===== src/rtl/risc_pkg.sv =====
// Shared datapath constants: data width, register count, ALU opcodes, flag bit positions.
// No logic of its own; only an immediate-extension helper used by the issue stage.
package risc_pkg;

    localparam int W    = 32;
    localparam int NREG = 32;
    localparam int AW   = $clog2(NREG);

    localparam logic [2:0] ALU_ADD = 3'd0;
    localparam logic [2:0] ALU_SUB = 3'd1;
    localparam logic [2:0] ALU_AND = 3'd2;
    localparam logic [2:0] ALU_OR  = 3'd3;
    localparam logic [2:0] ALU_XOR = 3'd4;
    localparam logic [2:0] ALU_SLL = 3'd5;
    localparam logic [2:0] ALU_SRL = 3'd6;
    localparam logic [2:0] ALU_SLT = 3'd7;

    localparam int FLAG_Z = 3;
    localparam int FLAG_C = 2;
    localparam int FLAG_V = 1;
    localparam int FLAG_S = 0;

    typedef struct packed {
        logic [W-1:0]  in1;
        logic [W-1:0]  in2;
        logic [2:0]    alu_control;
        logic [AW-1:0] rd;
    } ex_entry_t;

    function automatic logic [W-1:0] ext_imm(input logic [15:0] imm, input logic sign_ext);
        return {{(W-16){sign_ext & imm[15]}}, imm};
    endfunction

endpackage


===== src/rtl/reg_file_2r1w.sv =====
// General register file: two asynchronous read ports, one synchronous write port, R0 reads 0.
// Latency: reads combinational, writes visible through the array the cycle after the edge.
// Backpressure: none; writes are always accepted.
module reg_file_2r1w #(
    parameter int DW = 32,
    parameter int NR = 32,
    parameter int AW = $clog2(NR)
) (
    input  logic          clk,
    input  logic          rst,
    input  logic [AW-1:0] raddr_a,
    output logic [DW-1:0] rdata_a,
    input  logic [AW-1:0] raddr_b,
    output logic [DW-1:0] rdata_b,
    input  logic          we,
    input  logic [AW-1:0] waddr,
    input  logic [DW-1:0] wdata
);

    logic [DW-1:0] regs [NR];

    always_ff @(posedge clk) begin
        if (rst) begin
            for (int i = 0; i < NR; i++) begin
                regs[i] <= '0;
            end
        end else if (we && (waddr != '0)) begin
            regs[waddr] <= wdata;
        end
    end

    // R0 is never written, but the read mux forces zero so it does not depend on storage.
    assign rdata_a = (raddr_a == '0) ? '0 : regs[raddr_a];
    assign rdata_b = (raddr_b == '0) ? '0 : regs[raddr_b];

endmodule


===== src/rtl/operand_issue.sv =====
// Operand-issue stage: reads rs/rt (with write-back bypass), extends imm, registers ALU operands.
// Latency: 1 cycle from accept to outputs; flags latched 1 cycle after flags_en.
// Backpressure: one-entry output register, issue_ready = !ex_valid || ex_ready.
module operand_issue
    import risc_pkg::*;
(
    input  logic          clk,
    input  logic          rst,
    input  logic          issue_valid,
    output logic          issue_ready,
    input  logic [AW-1:0] rs_addr,
    input  logic [AW-1:0] rt_addr,
    input  logic [AW-1:0] rd_addr,
    input  logic [15:0]   imm,
    input  logic          use_imm,
    input  logic          sign_ext,
    input  logic [2:0]    alu_op,
    output logic [W-1:0]  in1,
    output logic [W-1:0]  in2,
    output logic [2:0]    alu_control,
    output logic [AW-1:0] ex_rd,
    output logic          ex_valid,
    input  logic          ex_ready,
    input  logic          wb_en,
    input  logic [AW-1:0] wb_addr,
    input  logic [W-1:0]  wb_data,
    input  logic          flags_en,
    input  logic          zflag_in,
    input  logic          carryflag_in,
    input  logic          overflowflag_in,
    input  logic          signflag_in,
    output logic [3:0]    flags
);

    logic [W-1:0] rs_data;
    logic [W-1:0] rt_data;
    logic [W-1:0] op1;
    logic [W-1:0] op2;
    logic         wb_live;
    logic         accept;
    ex_entry_t    ex_q;
    logic [3:0]   flags_q;

    reg_file_2r1w #(
        .DW(W),
        .NR(NREG),
        .AW(AW)
    ) u_rf (
        .clk    (clk),
        .rst    (rst),
        .raddr_a(rs_addr),
        .rdata_a(rs_data),
        .raddr_b(rt_addr),
        .rdata_b(rt_data),
        .we     (wb_en),
        .waddr  (wb_addr),
        .wdata  (wb_data)
    );

    // A same-cycle write-back to R0 must not bypass; R0 stays zero.
    assign wb_live = wb_en && (wb_addr != '0);

    always_comb begin
        op1 = rs_data;
        op2 = rt_data;
        if (wb_live && (wb_addr == rs_addr)) begin
            op1 = wb_data;
        end
        if (wb_live && (wb_addr == rt_addr)) begin
            op2 = wb_data;
        end
        if (use_imm) begin
            op2 = ext_imm(imm, sign_ext);
        end
    end

    assign issue_ready = !ex_valid || ex_ready;
    assign accept      = issue_valid && issue_ready;

    always_ff @(posedge clk) begin
        if (rst) begin
            ex_q     <= '0;
            ex_valid <= 1'b0;
        end else if (accept) begin
            ex_q.in1         <= op1;
            ex_q.in2         <= op2;
            ex_q.alu_control <= alu_op;
            ex_q.rd          <= rd_addr;
            ex_valid         <= 1'b1;
        end else if (ex_ready) begin
            ex_valid <= 1'b0;
        end
    end

    always_ff @(posedge clk) begin
        if (rst) begin
            flags_q <= '0;
        end else if (flags_en) begin
            flags_q[FLAG_Z] <= zflag_in;
            flags_q[FLAG_C] <= carryflag_in;
            flags_q[FLAG_V] <= overflowflag_in;
            flags_q[FLAG_S] <= signflag_in;
        end
    end

    assign in1         = ex_q.in1;
    assign in2         = ex_q.in2;
    assign alu_control = ex_q.alu_control;
    assign ex_rd       = ex_q.rd;
    assign flags       = flags_q;

endmodule


===== config.mk =====
export PLATFORM = ihp-sg13g2
export DESIGN_NAME = operand_issue
export DESIGN_NICKNAME = d
export VERILOG_FILES = /design/src/rtl/risc_pkg.sv /design/src/rtl/reg_file_2r1w.sv /design/src/rtl/operand_issue.sv
export SDC_FILE = /design/constraint.sdc
export NUM_CORES = 2
export LEC_CHECK = 0
export ABC_AREA = 1
export BUFFER_PORTS_ARGS = -buffer_cell sg13g2_buf_2
export CORE_MARGIN = 25
export CORE_UTILIZATION = 63
export DETAILED_ROUTE_END_ITERATION = 10
export HOLD_SLACK_MARGIN = 0.1
export MAX_ROUTING_LAYER = Metal4
export PLACE_DENSITY = 0.86
export SLEW_MARGIN = 20
export SYNTH_ARGS = -nofsm -noshare
export SYNTH_HDL_FRONTEND = slang
export SYNTH_SLANG_ARGS = --single-unit

===== constraint.sdc =====
create_clock -name clk -period 1.7 [get_ports clk]
set_input_delay 0.34 -clock clk [delete_from_list [all_inputs] [get_ports clk]]
set_output_delay 0.34 -clock clk [all_outputs]
set_load 0.01 [all_outputs]

==> impl_metrics.py <==
metrics = {
    "run_status": {
        "status": "finished, violations left",
        "violations": "fanout limit, setup timing",
    },
    "sta": {
        "min_period_ns": 1.799,
        "skew_ns": 0.01260,
        "post-route-period-util": 1.058,
        "hold_viol_final": 0,
        "fanout_violations": 1,
        "tightest_slew_ns": 0.4705,
        "maxSlewViolCount": 0,
        "max_freq_mhz": 556.0,
        "final.setup.worst_slack_ns": -0.09859,
        "max_slew_margin": 0.8124,
        "setup_violations": 14,
    },
    "die": {
        "rows": 112,
        "tapCellCount": 0,
        "core-area_um2": 180000,
        "fp.dieW_um": 475.7,
        "die_area_um2": 226300,
        "start_util": 0.6342,
        "io_pins": 161,
        "fp.dieH_um": 475.7,
    },
    "global_route": {
        "grt.overflow.total": 0,
        "grt_start_max_net_pins": 17,
        "track_usage": 0.2994,
        "antenna_found_initial": 0,
        "grt_pass1_vias": 64540,
        "grt_pass1_wl_um": 563700,
    },
    "pwr": {
        "vdd_drop_max_uv": 21570,
        "combinationalPowerShare": 0.093,
        "power.switching_mw": 12.81,
        "p_seq_frac": 0.529,
        "p_per_area_nw_per_um2": 467.9,
        "clkPwrFrac": 0.378,
        "power_mw": 65.53,
        "p_int_mw": 52.71,
        "swShare": 0.1955,
        "leakage_nw": 3714,
    },
    "yosys": {
        "netlist_instances": 7754,
        "yosys.area.top_type": "dfrbpq_1",
        "yosys_register_bits": 1069,
        "ys_warn_count": 1,
        "synth_cell_type_count": 32,
        "seq_area_frac_synth": 0.4587,
        "yosysTopAreaCellShare": 0.4587,
        "syn_area_per_cell_um2": 14.73,
        "synthesis.area_um2": 114200,
        "synth_area_leaders": "dfrbpq_1 46%, o21ai_1 12%, nand2_1 9.4%",
    },
    "worst_setup_path": {
        "worstSetupPathType": "input pin to register",
        "crit_chain": "buf_2 -> inv_2 -> buf_2 -> buf_4 -> buf_8 -> buf_2 -> o21ai_1 -> a21oi_1 -> nor2_1 -> nor2_1 -> nand2_1 -> nand2_1 -> nand2_1 -> nand2_1 -> nand2_1 -> a21oi_1",
        "startpoint": "rt_addr[2]",
        "cp_common_cell": "nand2_1",
        "crit-reg2reg-launch": "u_rf.regs[19][5]",
        "cp_max_fo": 8,
        "worstPathRequired_ns": 1.99,
        "cp-end-kind": "register",
        "crit_arrival_ns": 2.09,
        "crit_path_start_kind": "input pin",
        "cp_slowest_stage_delay_ns": 0.19,
        "critPathSlowestCell": "buf_4",
    },
    "cells_and_area": {
        "final_common_cell": "o21ai_1",
        "n_antenna_cell": 0,
        "syn2layout_area_growth_pct": 22.65,
        "design_area_um2": 140100,
        "nets": 9969,
        "layout_common_cells": "1571 x o21ai_1, 1479 x nand2_1, 1069 x dfrbpq_1, 1069 x tiehi, 621 x a21oi_1",
        "final_util": 0.7779,
        "drive_above_1_share": 0.1646,
        "fin_cells": 9891,
    },
    "clocking": {
        "cts_tree": "built",
        "cts_sinks": 1069,
        "clk_pin_slew_ns": 0.03,
        "cts-htree-levels": 5,
        "clockRootBuffer": "buf_16",
        "worstSkewPairLatency_ns": 0.42,
        "cts_made_buffers": 183,
        "clock_path_buffers": 4,
    },
    "detailed_routing": {
        "antenna_left": 0,
        "routed_wl_um": 398800,
        "wire_per_inst_um": 40.32,
        "drc": 0,
        "vias": 72813,
        "drt-vias-per-instance": 7.362,
        "dr.pass1.iters": 9,
        "drtIter0Drc": 11506,
    },
    "hold_path": {
        "min-delay-start": "wb_data[11]",
        "hp-class": "input pin to register",
    },
    "place": {
        "placed_cell_area_um2": 131000,
        "place_inst": 9674,
        "gp_congestion": 0.7860,
        "port_buffers": 160,
        "hpwl_um": 291600,
    },
    "run": {
        "cap_viol_max_count": 0,
    },
}
[cell families after synthesis]
logic type                count (synthesis)  synth area share
other                                     1        0.00006356
DFF                                    1069            0.4587
muxes                                     4         0.0006356
AOI/OAI and AO/OA                      2462            0.2006
xor gates and xnor gates                 10          0.001271
buffers and inverters                  1139            0.1193
and+or+nand+nor                        3069            0.2195
[worst paths after layout]
kind	end	slack (ns)	cells past startpoint
setup / recovery	in2[15]	-0.1	16
setup reg to reg	in2[5]	0.27	10
hold / removal	in1[11]	0.19	3
hold reg to reg	u_rf.regs[9][19]	0.29	2
[synth_stat cells]
| master | n |
|---|---|
| a21o_1 | 30 |
| dfrbpq_1 | 1069 |
| inv_4 | 16 |
| nor2b_1 | 78 |
| nor3_2 | 3 |
| nand2b_1 | 84 |
| buf_16 | 36 |
| buf_1 | 177 |
| nand4_1 | 18 |
| nor4_1 | 2 |
| a21oi_1 | 621 |
| a221oi_1 | 9 |
| inv_2 | 9 |
| tiehi | 1 |
| nand2_2 | 361 |
| buf_8 | 139 |
| buf_2 | 160 |
| xnor2_1 | 5 |
| o21ai_1 | 1571 |
| buf_4 | 271 |
| and2_1 | 13 |
| nand3_1 | 433 |
| nor2_2 | 17 |
| nor2_1 | 473 |
| nor2b_2 | 1 |
| xor2_1 | 5 |
| mux2_1 | 4 |
| nor3_1 | 100 |
| nand2_1 | 1482 |
| inv_1 | 331 |
| nand3b_1 | 4 |
| a22oi_1 | 231 |
[registers in the layout (all words and copies together), names as in the netlist]
register     cells
in2             32
ex_rd            5
ex_valid         1
in1             32
u_rf.regs      992
alu_control      3
flags            4
[metal layers]
layer / global-route usage / vias to the layer above / wire length, um
Metal3: 0.3442 / 9659 / 175400
Metal1: - / 29958 / -
Metal5: - / - / 0
Metal4: 0.04148 / 0 / 72990
Metal2: 0.5017 / 33196 / 150300
[power by group through the flow]
stage | clock network [mW] | registers [mW] | logic [mW]
3_5_place_dp | 0 | 34.9 | 5.49
6_report | 24.8 | 34.7 | 6.09
3_3_place_gp | 0 | 34.9 | 5.36
4_1_cts | 24.3 | 34.6 | 5.62
2_1_floorplan | 0 | 34.9 | 2.99
5_1_grt | 25.3 | 34.7 | 6.25
[worst max-delay path, delay by kind of cell]
kind,cells,cell delay [ns]
AOI/OAI and AO/OA,3,0.29
buffers and inverters,6,0.80
and+or+nand+nor,7,0.65
[per-stage QoR]
step / hold slack, ns / setup WS (ns) / setup TNS (ns)
2_1_floorplan: 0.2667 / 0.2936 / 0
3_3_place_gp: 0.2740 / -0.3920 / -15.23
3_5_place_dp: 0.2802 / -0.4802 / -28.14
4_1_cts: 0.1020 / 0.03568 / 0
5_1_grt: 0.1086 / -0.04434 / -0.04434
6_report: 0.1938 / -0.09859 / -0.5354
[layout make-up]
cell class	instances	area, um^2
Inverter	356	2041
Tie cell	1069	7758
Sequential cell	1069	52370
Clock buffer	190	8597
Multi-Input combinational cell	5545	48210
Timing Repair Buffer	1662	21080
Fill cell	6720	39990
[timing repair]
action / CTS / global route
hold buffers: 27 / 0
setup buffers: 0 / 0
resized for setup: 0 / 14
setup endpoints to repair: 0 / 10
endpoints found under the hold margin: 23 / 0
(Power assumes the default switching activity.)
